$ cat src/rtl/regfile_sequencer.sv
// Four-state command sequencer that drives an external 3-port register file:
// it reads two operands, computes LI/MOV/ADD/SUB, then writes the result back.
module regfile_sequencer #(
   parameter int unsigned N = 8
) (
   input  logic         clk,
   input  logic         rst,
   input  logic         cmd_valid,
   output logic         cmd_ready,
   input  logic [1:0]   cmd_op,
   input  logic [2:0]   cmd_rd,
   input  logic [2:0]   cmd_rs,
   input  logic [2:0]   cmd_rt,
   input  logic [N-1:0] cmd_imm,
   output logic [2:0]   ra1,
   output logic [2:0]   ra2,
   input  logic [N-1:0] rd1,
   input  logic [N-1:0] rd2,
   output logic [2:0]   wa3,
   output logic [N-1:0] wd3,
   output logic         we3,
   output logic         done,
   output logic [N-1:0] result,
   output logic         carry
);

   typedef enum logic [1:0] {StIdle, StRead, StExec, StWrite} state_t;

   localparam logic [1:0] OpLi  = 2'b00;
   localparam logic [1:0] OpMov = 2'b01;
   localparam logic [1:0] OpAdd = 2'b10;
   localparam logic [1:0] OpSub = 2'b11;

   state_t         r_state;
   state_t         w_state_next;
   logic [1:0]     r_op;
   logic [2:0]     r_rd;
   logic [2:0]     r_rs;
   logic [2:0]     r_rt;
   logic [N-1:0]   r_imm;
   logic [N-1:0]   r_a;
   logic [N-1:0]   r_b;
   logic [N-1:0]   r_result;
   logic           r_carry;
   logic [N:0]     w_sum;
   logic [N:0]     w_diff;
   logic [N-1:0]   w_exec_result;
   logic           w_exec_carry;
   logic           w_accept;

   assign w_accept = (r_state == StIdle) && cmd_valid;

   always_ff @(posedge clk or negedge rst) begin
      if (!rst) begin
         r_state <= StIdle;
      end else begin
         r_state <= w_state_next;
      end
   end

   always_comb begin
      w_state_next = r_state;
      unique case (r_state)
         StIdle:  if (cmd_valid) w_state_next = StRead;
         StRead:  w_state_next = StExec;
         StExec:  w_state_next = StWrite;
         StWrite: w_state_next = StIdle;
         default: w_state_next = StIdle;
      endcase
   end

   // Extra top bit gives carry for ADD and, for SUB, is set exactly when A < B.
   always_comb begin
      w_sum         = {1'b0, r_a} + {1'b0, r_b};
      w_diff        = {1'b0, r_a} - {1'b0, r_b};
      w_exec_result = r_imm;
      w_exec_carry  = 1'b0;
      unique case (r_op)
         OpLi:    begin w_exec_result = r_imm; w_exec_carry = 1'b0;      end
         OpMov:   begin w_exec_result = r_a;   w_exec_carry = 1'b0;      end
         OpAdd:   begin w_exec_result = w_sum[N-1:0];  w_exec_carry = w_sum[N];  end
         OpSub:   begin w_exec_result = w_diff[N-1:0]; w_exec_carry = w_diff[N]; end
         default: begin w_exec_result = r_imm; w_exec_carry = 1'b0;      end
      endcase
   end

   always_ff @(posedge clk or negedge rst) begin
      if (!rst) begin
         r_op     <= 2'b00;
         r_rd     <= 3'd0;
         r_rs     <= 3'd0;
         r_rt     <= 3'd0;
         r_imm    <= '0;
         r_a      <= '0;
         r_b      <= '0;
         r_result <= '0;
         r_carry  <= 1'b0;
      end else begin
         if (w_accept) begin
            r_op  <= cmd_op;
            r_rd  <= cmd_rd;
            r_rs  <= cmd_rs;
            r_rt  <= cmd_rt;
            r_imm <= cmd_imm;
         end
         if (r_state == StRead) begin
            r_a <= rd1;
            r_b <= rd2;
         end
         if (r_state == StExec) begin
            r_result <= w_exec_result;
            r_carry  <= w_exec_carry;
         end
      end
   end

   // Register 0 is read-only: the write is suppressed but done still pulses.
   always_comb begin
      cmd_ready = (r_state == StIdle);
      done      = (r_state == StWrite);
      we3       = (r_state == StWrite) && (r_rd != 3'd0);
      wa3       = (r_state == StWrite) ? r_rd : 3'd0;
      wd3       = (r_state == StWrite) ? r_result : '0;
   end

   assign ra1    = r_rs;
   assign ra2    = r_rt;
   assign result = r_result;
   assign carry  = r_carry;

endmodule

$ cat config.mk
export PLATFORM = asap7
export DESIGN_NAME = regfile_sequencer
export DESIGN_NICKNAME = d
export VERILOG_FILES = /design/src/rtl/regfile_sequencer.sv
export SDC_FILE = /design/constraint.sdc
export NUM_CORES = 1
export LEC_CHECK = 0
export BUFFER_PORTS_ARGS = -buffer_cell BUFx2_ASAP7_75t_R
export CORE_ASPECT_RATIO = 0.6
export CORE_UTILIZATION = 56
export CORNER = TC
export DETAILED_ROUTE_END_ITERATION = 8
export HOLD_SLACK_MARGIN = 2.0
export PLACE_DENSITY_LB_ADDON = 0.15
export SLEW_MARGIN = 20
export SYNTH_ARGS = -nofsm -noshare
export SYNTH_HDL_FRONTEND = slang
export SYNTH_SLANG_ARGS = --single-unit
$ cat constraint.sdc
# times in ps, capacitances in fF
create_clock -name clk -period 400 [get_ports clk]
set_clock_uncertainty 10 [all_clocks]
set_input_delay 40 -clock clk [delete_from_list [all_inputs] [get_ports clk]]
set_output_delay 40 -clock clk [all_outputs]
set_load 1 [all_outputs]
$ cat asap7_excerpts/config.mk
# Excerpt of asap7/config.mk
# The design's config.mk overrides what is set with ?=.
export DONT_USE_CELLS          = *x1p*_ASAP7* *xp*_ASAP7*
export DONT_USE_CELLS          += SDF* ICG*
export IO_PLACER_H             ?= M4
export IO_PLACER_V             ?= M5
export MIN_ROUTING_LAYER       ?= M2
export MIN_CLK_ROUTING_LAYER   ?= M4
export MAX_ROUTING_LAYER       ?= M7
$ cat asap7_excerpts/tech.lef
# Excerpt of asap7/lef/asap7_tech_1x_201209.lef
LAYER M1
  TYPE ROUTING ;
  DIRECTION VERTICAL ;
  PITCH 0.036 ;
  WIDTH 0.018 ;
END M1
LAYER M2
  TYPE ROUTING ;
  DIRECTION HORIZONTAL ;
  WIDTH 0.018 ;
  PITCH 0.045 0.036 ;
END M2
LAYER M3
  TYPE ROUTING ;
  DIRECTION VERTICAL ;
  PITCH 0.036 ;
  WIDTH 0.018 ;
END M3
LAYER M4
  TYPE ROUTING ;
  DIRECTION HORIZONTAL ;
  PITCH 0.048 ;
  WIDTH 0.024 ;
END M4
LAYER M5
  TYPE ROUTING ;
  DIRECTION VERTICAL ;
  PITCH 0.048 ;
  WIDTH 0.024 ;
END M5
LAYER M6
  TYPE ROUTING ;
  DIRECTION HORIZONTAL ;
  PITCH 0.064 ;
  WIDTH 0.032 ;
END M6
LAYER M7
  TYPE ROUTING ;
  DIRECTION VERTICAL ;
  PITCH 0.064 ;
  WIDTH 0.032 ;
  TYPE ROUTING ;
  DIRECTION VERTICAL ;
END M7
# Excerpt of asap7/lef/asap7sc7p5t_28_R_1x_220121a.lef
SITE asap7sc7p5t
  CLASS CORE ;
  SIZE 0.054 BY 0.270 ;
END asap7sc7p5t
$ cat asap7_excerpts/setRC.tcl
# Excerpt of asap7/setRC.tcl
# kohm/um and fF/um, for estimates until the routed wires are extracted.
set_layer_rc -layer M2 -resistance 4.62311E-02 -capacitance 1.84542E-01
set_layer_rc -layer M3 -resistance 3.63251E-02 -capacitance 1.53955E-01
set_layer_rc -layer M4 -resistance 2.03083E-02 -capacitance 1.89434E-01
set_layer_rc -layer M5 -resistance 1.93005E-02 -capacitance 1.71593E-01
set_layer_rc -layer M6 -resistance 1.18619E-02 -capacitance 1.76146E-01
set_layer_rc -layer M7 -resistance 1.25311E-02 -capacitance 1.47030E-01
set_wire_rc -signal -resistance 3.23151E-02 -capacitance 1.73323E-01
set_wire_rc -clock -resistance 5.13971E-02 -capacitance 1.44549E-01
$ cat asap7_excerpts/cells.lib
/* Parts of the Liberty data used for synthesis and timing (excerpt, values as in the source).
   Cells: for some kinds of gate, the type with the most instances after synthesis. Some cells of
   the worst setup path after layout are included. Delay tables are given for some arcs of that
   path. Of an arc's conditions, only those that set its delay on the path are kept. Units and
   nominal conditions, the same in each file, are given once. Everything else is left out. */
/* asap7/lib/NLDM/asap7sc7p5t_AO_RVT_TT_nldm_211120.lib.gz */
library (asap7sc7p5t_AO_RVT_TT_nldm_211120) {
  delay_model : table_lookup;
  capacitive_load_unit (1,ff);
  leakage_power_unit : "1pW";
  time_unit : "1ps";
  voltage_unit : "1V";
  nom_temperature : 25;
  nom_voltage : 0.7;
  operating_conditions (PVT_0P7V_25C) {
    process : 1;
    temperature : 25;
    voltage : 0.7;
  }
  lu_table_template (delay_template_7x7_x1) {
    variable_1 : input_net_transition;
    variable_2 : total_output_net_capacitance;
  }
  cell (AO21x1_ASAP7_75t_R) {
    area : 0.08748;
    leakage_power () {
      value : 121.333;
    }
    pin (Y) {
      direction : output;
      function : "(A1 * A2) + (B)";
    }
    pin (A1) {
      direction : input;
      capacitance : 0.556025;
      rise_capacitance : 0.556025;
      fall_capacitance : 0.547479;
    }
    pin (A2) {
      direction : input;
      capacitance : 0.57002;
      rise_capacitance : 0.57002;
      fall_capacitance : 0.56961;
    }
    pin (B) {
      direction : input;
      capacitance : 0.570737;
      rise_capacitance : 0.56451;
      fall_capacitance : 0.570737;
    }
  }
  cell (AO221x1_ASAP7_75t_R) {
    area : 0.1458;
    pin (Y) {
      direction : output;
      function : "(A1 * A2) + (B1 * B2) + (C)";
      timing () {
        related_pin : "B1";
        timing_sense : positive_unate;
        timing_type : combinational;
        when : "(A1 * !A2 * B2 * !C)";
        cell_rise (delay_template_7x7_x1) {
          index_1 ("5, 10, 20, 40, 80, 160, 320");
          index_2 ("0.72, 1.44, 2.88, 5.76, 11.52, 23.04, 46.08");
          values ( \
            "23.0494, 26.8016, 33.2632, 45.0694, 67.9338, 113.379, 204.141", \
            "24.4789, 28.224, 34.6834, 46.4951, 69.3665, 114.813, 205.576", \
            "27.6661, 31.3968, 37.8571, 49.6886, 72.5616, 118.02, 208.786", \
            "33.2897, 37.0929, 43.5859, 55.4481, 78.3367, 123.823, 214.618", \
            "40.9051, 44.8234, 51.5147, 63.5626, 86.6964, 132.112, 222.839", \
            "51.5607, 55.7143, 62.5485, 74.6804, 97.7987, 143.584, 234.422", \
            "65.8643, 70.6425, 78.0826, 90.4022, 113.405, 159.244, 250.142" \
          );
        }
      }
    }
    pin (A1) {
      direction : input;
      capacitance : 0.47191;
      rise_capacitance : 0.464921;
      fall_capacitance : 0.47191;
    }
    pin (A2) {
      direction : input;
      capacitance : 0.437606;
      rise_capacitance : 0.435392;
      fall_capacitance : 0.437606;
    }
    pin (B1) {
      direction : input;
      capacitance : 0.517836;
      rise_capacitance : 0.517645;
      fall_capacitance : 0.517836;
    }
    pin (B2) {
      direction : input;
      capacitance : 0.484954;
      rise_capacitance : 0.484954;
      fall_capacitance : 0.479405;
    }
    pin (C) {
      direction : input;
      capacitance : 0.481658;
      rise_capacitance : 0.475252;
      fall_capacitance : 0.481658;
    }
  }
}
/* asap7/lib/NLDM/asap7sc7p5t_OA_RVT_TT_nldm_211120.lib.gz */
library (asap7sc7p5t_OA_RVT_TT_nldm_211120) {
  lu_table_template (delay_template_7x7_x1) {
    variable_1 : input_net_transition;
    variable_2 : total_output_net_capacitance;
  }
  cell (OA22x2_ASAP7_75t_R) {
    area : 0.1458;
    pin (Y) {
      direction : output;
      function : "(A1 * B1) + (A1 * B2) + (A2 * B1) + (A2 * B2)";
      timing () {
        related_pin : "B1";
        timing_sense : positive_unate;
        timing_type : combinational;
        when : "(A1 * !A2 * !B2)";
        cell_rise (delay_template_7x7_x1) {
          index_1 ("5, 10, 20, 40, 80, 160, 320");
          index_2 ("1.44, 2.88, 5.76, 11.52, 23.04, 46.08, 92.16");
          values ( \
            "22.3746, 26.0762, 32.4719, 44.2607, 67.2001, 112.784, 203.782", \
            "23.6487, 27.34, 33.7613, 45.5418, 68.4733, 114.063, 205.055", \
            "26.0565, 29.7391, 36.119, 47.9088, 70.8584, 116.442, 207.442", \
            "30.3581, 34.0882, 40.4956, 52.3146, 75.2631, 120.856, 211.854", \
            "36.8375, 40.6608, 47.1681, 59.0766, 82.0774, 127.671, 218.676", \
            "45.7636, 49.794, 56.5006, 68.4431, 91.48, 137.237, 228.253", \
            "57.5227, 61.9523, 68.9921, 81.1542, 104.262, 149.854, 240.852" \
          );
        }
      }
    }
    pin (A1) {
      direction : input;
      capacitance : 0.547235;
      rise_capacitance : 0.540577;
      fall_capacitance : 0.547235;
    }
    pin (A2) {
      direction : input;
      capacitance : 0.585863;
      rise_capacitance : 0.585863;
      fall_capacitance : 0.585277;
    }
    pin (B1) {
      direction : input;
      capacitance : 0.500152;
      rise_capacitance : 0.500072;
      fall_capacitance : 0.500152;
    }
    pin (B2) {
      direction : input;
      capacitance : 0.554659;
      rise_capacitance : 0.554659;
      fall_capacitance : 0.547861;
    }
  }
}
/* asap7/lib/NLDM/asap7sc7p5t_SEQ_RVT_TT_nldm_220123.lib */
library (asap7sc7p5t_SEQ_RVT_TT_nldm_220123) {
  cell (DFFASRHQNx1_ASAP7_75t_R) {
    area : 0.37908;
    leakage_power () {
      value : 288.555;
    }
    pin (QN) {
      direction : output;
      function : "IQN";
    }
    pin (CLK) {
      direction : input;
      capacitance : 0.462899;
      rise_capacitance : 0.462899;
      fall_capacitance : 0.461096;
    }
    pin (D) {
      direction : input;
      capacitance : 0.561679;
      rise_capacitance : 0.561679;
      fall_capacitance : 0.558755;
    }
    pin (RESETN) {
      direction : input;
      capacitance : 0.73979;
      rise_capacitance : 0.73979;
      fall_capacitance : 0.737324;
    }
    pin (SETN) {
      direction : input;
      capacitance : 1.07945;
      rise_capacitance : 1.07724;
      fall_capacitance : 1.07945;
    }
    ff (IQN,IQNN) {
      clear : "!SETN";
      clocked_on : "CLK";
      next_state : "!D";
      preset : "!RESETN";
    }
  }
}
/* asap7/lib/NLDM/asap7sc7p5t_SIMPLE_RVT_TT_nldm_211120.lib.gz */
library (asap7sc7p5t_SIMPLE_RVT_TT_nldm_211120) {
  lu_table_template (delay_template_7x7_x1) {
    variable_1 : input_net_transition;
    variable_2 : total_output_net_capacitance;
  }
  cell (FAx1_ASAP7_75t_R) {
    area : 0.20412;
    pin (CON) {
      direction : output;
      function : "(!A * !B) + (!A * !CI) + (!B * !CI)";
      timing () {
        related_pin : "CI";
        timing_sense : negative_unate;
        timing_type : combinational;
        when : "(A * !B)";
        cell_fall (delay_template_7x7_x1) {
          index_1 ("5, 10, 20, 40, 80, 160, 320");
          index_2 ("0.72, 1.44, 2.88, 5.76, 11.52, 23.04, 46.08");
          values ( \
            "14.1164, 18.3907, 26.7797, 43.4338, 76.6163, 142.876, 275.386", \
            "15.781, 20.0678, 28.4641, 45.1133, 78.242, 144.532, 277.067", \
            "18.8853, 23.1991, 31.6901, 48.2413, 81.5051, 147.708, 280.161", \
            "24.4416, 29.6789, 38.1638, 54.9147, 88.1026, 154.165, 286.558", \
            "31.9266, 38.7484, 50.0536, 68.5818, 101.608, 168.002, 300.428", \
            "41.321, 50.6733, 65.5858, 90.7151, 128.481, 194.464, 326.891", \
            "53.2781, 65.7191, 86.0098, 119.375, 171.071, 249.173, 382.006" \
          );
        }
      }
    }
    pin (SN) {
      direction : output;
      function : "(A * B * !CI) + (A * !B * CI) + (!A * B * CI) + (!A * !B * !CI)";
    }
    pin (A) {
      direction : input;
      capacitance : 1.82696;
      rise_capacitance : 1.82329;
      fall_capacitance : 1.82696;
    }
    pin (B) {
      direction : input;
      capacitance : 1.99671;
      rise_capacitance : 1.99586;
      fall_capacitance : 1.99671;
    }
    pin (CI) {
      direction : input;
      capacitance : 1.49446;
      rise_capacitance : 1.4923;
      fall_capacitance : 1.49446;
    }
  }
  cell (NOR2x1_ASAP7_75t_R) {
    area : 0.08748;
    leakage_power () {
      value : 82.0628;
    }
    pin (Y) {
      direction : output;
      function : "(!A * !B)";
    }
    pin (A) {
      direction : input;
      capacitance : 1.00136;
      rise_capacitance : 0.963743;
      fall_capacitance : 1.00136;
    }
    pin (B) {
      direction : input;
      capacitance : 1.01718;
      rise_capacitance : 1.01718;
      fall_capacitance : 1.01471;
    }
  }
}
* Cells and area after synthesis, for the excerpt's cell types
** Instances and area
- NOR2x1 :: count 49, area of all instances 4.287 um^2
- DFFASRHQNx1 :: count 46, area of all instances 17.438 um^2
- AO21x1 :: count 45, area of all instances 3.937 um^2
- AO221x1 :: count 4, area of all instances 0.583 um^2
- OA22x2 :: count 3, area of all instances 0.437 um^2
- FAx1 :: count 2, area of all instances 0.408 um^2
- types not in the excerpt (30) :: count 171, area of all instances 16.228 um^2
- all cells :: count 320, area of all instances 43.317 um^2

* Cell delays on the worst setup path of the routed design
With extracted wires. A load is pins plus wire; the timer also models wire resistance, so a delay can differ from the table's value at that load.
** Launch
- Kind :: reg-to-reg
- Clock arrival at the launching flip-flop :: 56.4 ps
** Arc by arc
- DFFASRHQNx1 :: arc CLK to QN, edges rise to fall, wire delay to the input 0.0 ps, slew at the input 25.4 ps, fanout 5, output load 4.25 fF, cell delay 80.1 ps, output arrival 136.5 ps
- NOR2x1 :: arc A to Y, edges fall to rise, wire delay to the input 0.4 ps, slew at the input 49.1 ps, fanout 2, output load 2.53 fF, cell delay 27.1 ps, output arrival 164.0 ps
- FAx1 :: arc CI to CON, edges rise to fall, wire delay to the input 0.3 ps, slew at the input 31.9 ps, fanout 2, output load 1.65 fF, cell delay 28.2 ps, output arrival 192.5 ps
- MAJx2 :: arc C to Y, edges fall to fall, wire delay to the input 0.1 ps, slew at the input 35.8 ps, fanout 1, output load 1.13 fF, cell delay 34.9 ps, output arrival 227.6 ps
- MAJx2 :: arc C to Y, edges fall to fall, wire delay to the input 0.1 ps, slew at the input 13.4 ps, fanout 2, output load 2.20 fF, cell delay 31.5 ps, output arrival 259.2 ps
- MAJx2 :: arc C to Y, edges fall to fall, wire delay to the input 0.3 ps, slew at the input 16.7 ps, fanout 1, output load 1.04 fF, cell delay 29.7 ps, output arrival 289.1 ps
- MAJx2 :: arc C to Y, edges fall to fall, wire delay to the input 0.1 ps, slew at the input 12.3 ps, fanout 2, output load 2.13 fF, cell delay 31.0 ps, output arrival 320.2 ps
- XOR2x2 :: arc A to Y, edges fall to rise, wire delay to the input 0.1 ps, slew at the input 16.1 ps, fanout 1, output load 0.67 fF, cell delay 33.8 ps, output arrival 354.1 ps
- AO221x1 :: arc B1 to Y, edges rise to rise, wire delay to the input 0.1 ps, slew at the input 9.3 ps, fanout 1, output load 0.76 fF, cell delay 24.4 ps, output arrival 378.6 ps
- OA22x2 :: arc B1 to Y, edges rise to rise, wire delay to the input 0.1 ps, slew at the input 15.9 ps, fanout 1, output load 0.61 fF, cell delay 22.9 ps, output arrival 401.6 ps
** End of the path
- Data arrival time :: 401.7 ps
- Data required time :: 430.5 ps
- Setup slack :: 28.8 ps

==> results_dict.tcl <==
set metrics [dict create \
    status "complete, no violations" \
    cap_violations 0 \
    postSynthCellCount 320 \
    power.switching_uw 425 \
    p_int_uw 641 \
    drt-initial-drc-count 130 \
    clock_sinks 46 \
    synthFlopType "DFFASRHQNx1" \
    initial_core_util_pct 59.2 \
    synthArstFlopShare_pct 100 \
    worst_ep_required_time_ps 430 \
    fmax_mhz 2690 \
    layout.cells.non_filler 508 \
    crit_type "register to register" \
    io_pins 67 \
    synth-seq-cells 46 \
    dieArea_um2 118 \
    critPathArrivalTime_ps 402 \
    clk_latency_ps 56 \
    ir_drop_v 0.0108 \
    nFillCells 414 \
    htree_levels 2 \
    cts_setup_buffers 0 \
    relSlewSlack_pct 35.8 \
    layout_commonest_cell "BUFx2" \
    end_kind "register" \
    core_area_um2 73.1 \
    via_count 3290 \
    pwr-share-seq_pct 30.6 \
    p_sw_share_pct 39.9 \
    wl_um 831 \
    grt_pass1_vias 3069 \
    multiInputGateArea_um2 22.4 \
    finalHoldViolCount 0 \
    cts_tree "built" \
    clockBufferDepth 2 \
    fin_area_um2 54.0 \
    seqCellArea_um2 17.4 \
    track_usage_pct 8.79 \
    num_rows 24 \
    pwr-share-comb_pct 61.4 \
    critPathMaxFanout 5 \
    p_total_mw 1.07 \
    avgSynthCellArea_um2 0.135 \
    grt_overflow 0 \
    p_clk_share_pct 8.0 \
    clk_pin_slew_ps 25 \
    period_minus_slack_ps 371 \
    port_buffers 66 \
    dpl_cell_area_um2 50.4 \
    grt_max_degree 47 \
    nets 500 \
    synth.distinct_cells 36 \
    wl_per_cell_um 1.64 \
    grt_first_pass_wirelength_um 1350 \
    yosysSeqAreaShare_pct 40.3 \
    netlist_area_um2 43.3 \
    cts-root-buf "BUFx4" \
    leakagePower_nw 35.6 \
    areaGrowthSynthToFinish_pct 24.6 \
    maxSlewViolCount 0 \
    n_antenna_cell 0 \
    tns_ps 0 \
    crit_path_start_kind "register" \
    drcViolationCount 0 \
    drive_gt1_share_pct 42.2 \
    p_per_area_nw_per_um2 19800 \
    hpwl_um 626 \
    drtAntennaViolNets 0 \
    numCtsBuffers 5 \
    worst_pin_slew_ps 205 \
    die_w_um 13.4 \
    yosys_warnings 1 \
    worst_hold_path_type "primary input to async pin" \
    drt_first_pass_iters 4 \
    vias_per_cell 6.48 \
    final_cell_mix "102 x BUFx2, 49 x NOR2x1, 46 x DFFASRHQNx1, 46 x TIEHIx1, 45 x AO21x1" \
    place_congestion 0.555 \
    setup_violations 0 \
    fin_crit_sh_pct 92.8 \
    rsz0062_at_grt "false" \
    die_h_um 8.81 \
    dp.cells 465 \
]
[critical path, stage by stage, from the launching register on]
cell         delay [ps]
DFFASRHQNx1          80
NOR2x1               27
FAx1                 28
MAJx2                35
MAJx2                32
MAJx2                30
MAJx2                31
XOR2x2               34
AO221x1              24
OA22x2               23
[kinds of logic after synthesis]
family	after synthesis	synth area share, %
simple gates	101	20.7
compound gates	87	21.9
buf+inv	59	7.91
flops	46	40.3
xor+xnor	13	4.81
fa+ha+maj	13	4.31
other cells	1	0.101
[cell usage after synthesis (all sizes together), types with 2 or more instances]
master,number,area (µm²)
AND2,14,1.22
AO221,5,0.744
AND3,7,0.612
OA211,13,1.52
MAJ,11,1.46
DFFASRHQN,46,17.4
AOI221,2,0.408
OA31,2,0.437
FA,2,0.408
BUF,21,1.69
AO21,45,3.94
XOR2,3,0.481
NOR2,49,4.29
AOI21,3,0.350
OR2,8,0.700
XNOR2,10,1.60
INV,38,1.74
OA22,3,0.437
OR3,4,0.350
NAND2,16,1.40
AO22,2,0.262
OA21,9,0.919
[state kept, by name (all words and copies together), names as in the netlist]
register / flops
r_op: 2
carry: 1
ra1: 3
result: 8
r_state: 2
r_a: 8
r_rd: 3
r_imm: 8
r_b: 8
ra2: 3
[power by group through the flow]
stage	Clock [mW]	Combinational [mW]	Sequential, mW
final	0.0856	0.655	0.326
after CTS	0.0869	0.654	0.326
after global placement	0	0.640	0.329
after floorplan	0	0.600	0.289
after global routing	0.0897	0.684	0.333
after detailed placement	0	0.647	0.330
[layer usage]
layer / GRT usage, % / wire [µm]
M2: 20.9 / 314
M3: 16.5 / 373
M4: 2.94 / 98
M5: 2.84 / 44
M6: 0 / 0
M7: 0 / 0
[worst paths after layout]
path                                  startpoint                     to  slack (ps)  cells after the start
max                           r_b[0]$_DFFE_PN0P_  result[6]$_DFFE_PN0P_          29                      9
min                                          rst     r_b[1]$_DFFE_PN0P_           5                      1
max in group asynchronous                    rst   r_imm[5]$_DFFE_PN0P_         329                      1
min in group clk                          rd1[7]     r_a[7]$_DFFE_PN0P_           7                      3
min reg2reg                result[2]$_DFFE_PN0P_  result[2]$_DFFE_PN0P_          54                      1
max reg2reg                   r_b[0]$_DFFE_PN0P_  result[6]$_DFFE_PN0P_          29                      9
[layout make-up]
cell class,instances,area share [%]
Multi-Input combinational cell,214,41.5
Timing Repair Buffer,109,14.9
Tie cell,46,3.73
Clock buffer,7,1.70
Sequential cell,46,32.3
Tap cell,48,2.59
Inverter,38,3.22
[what timing repair did]
action,4_1_cts,5_1_grt
endpoints found under the hold margin,36,0
gates resized for setup,0,0
hold buffers,36,0
[metrics by stage]
step                      setup WS, ps  utilization (%)  hold slack (ps)
after floorplan                   38.1                -             8.84
after global placement            39.4             68.9             54.5
after detailed placement          33.9             68.9             54.7
after CTS                         28.1             73.8             6.85
after global routing              20.0             73.8             5.52
final                             28.8             73.8             5.33
No activity file was read; power rests on OpenSTA's default activity.
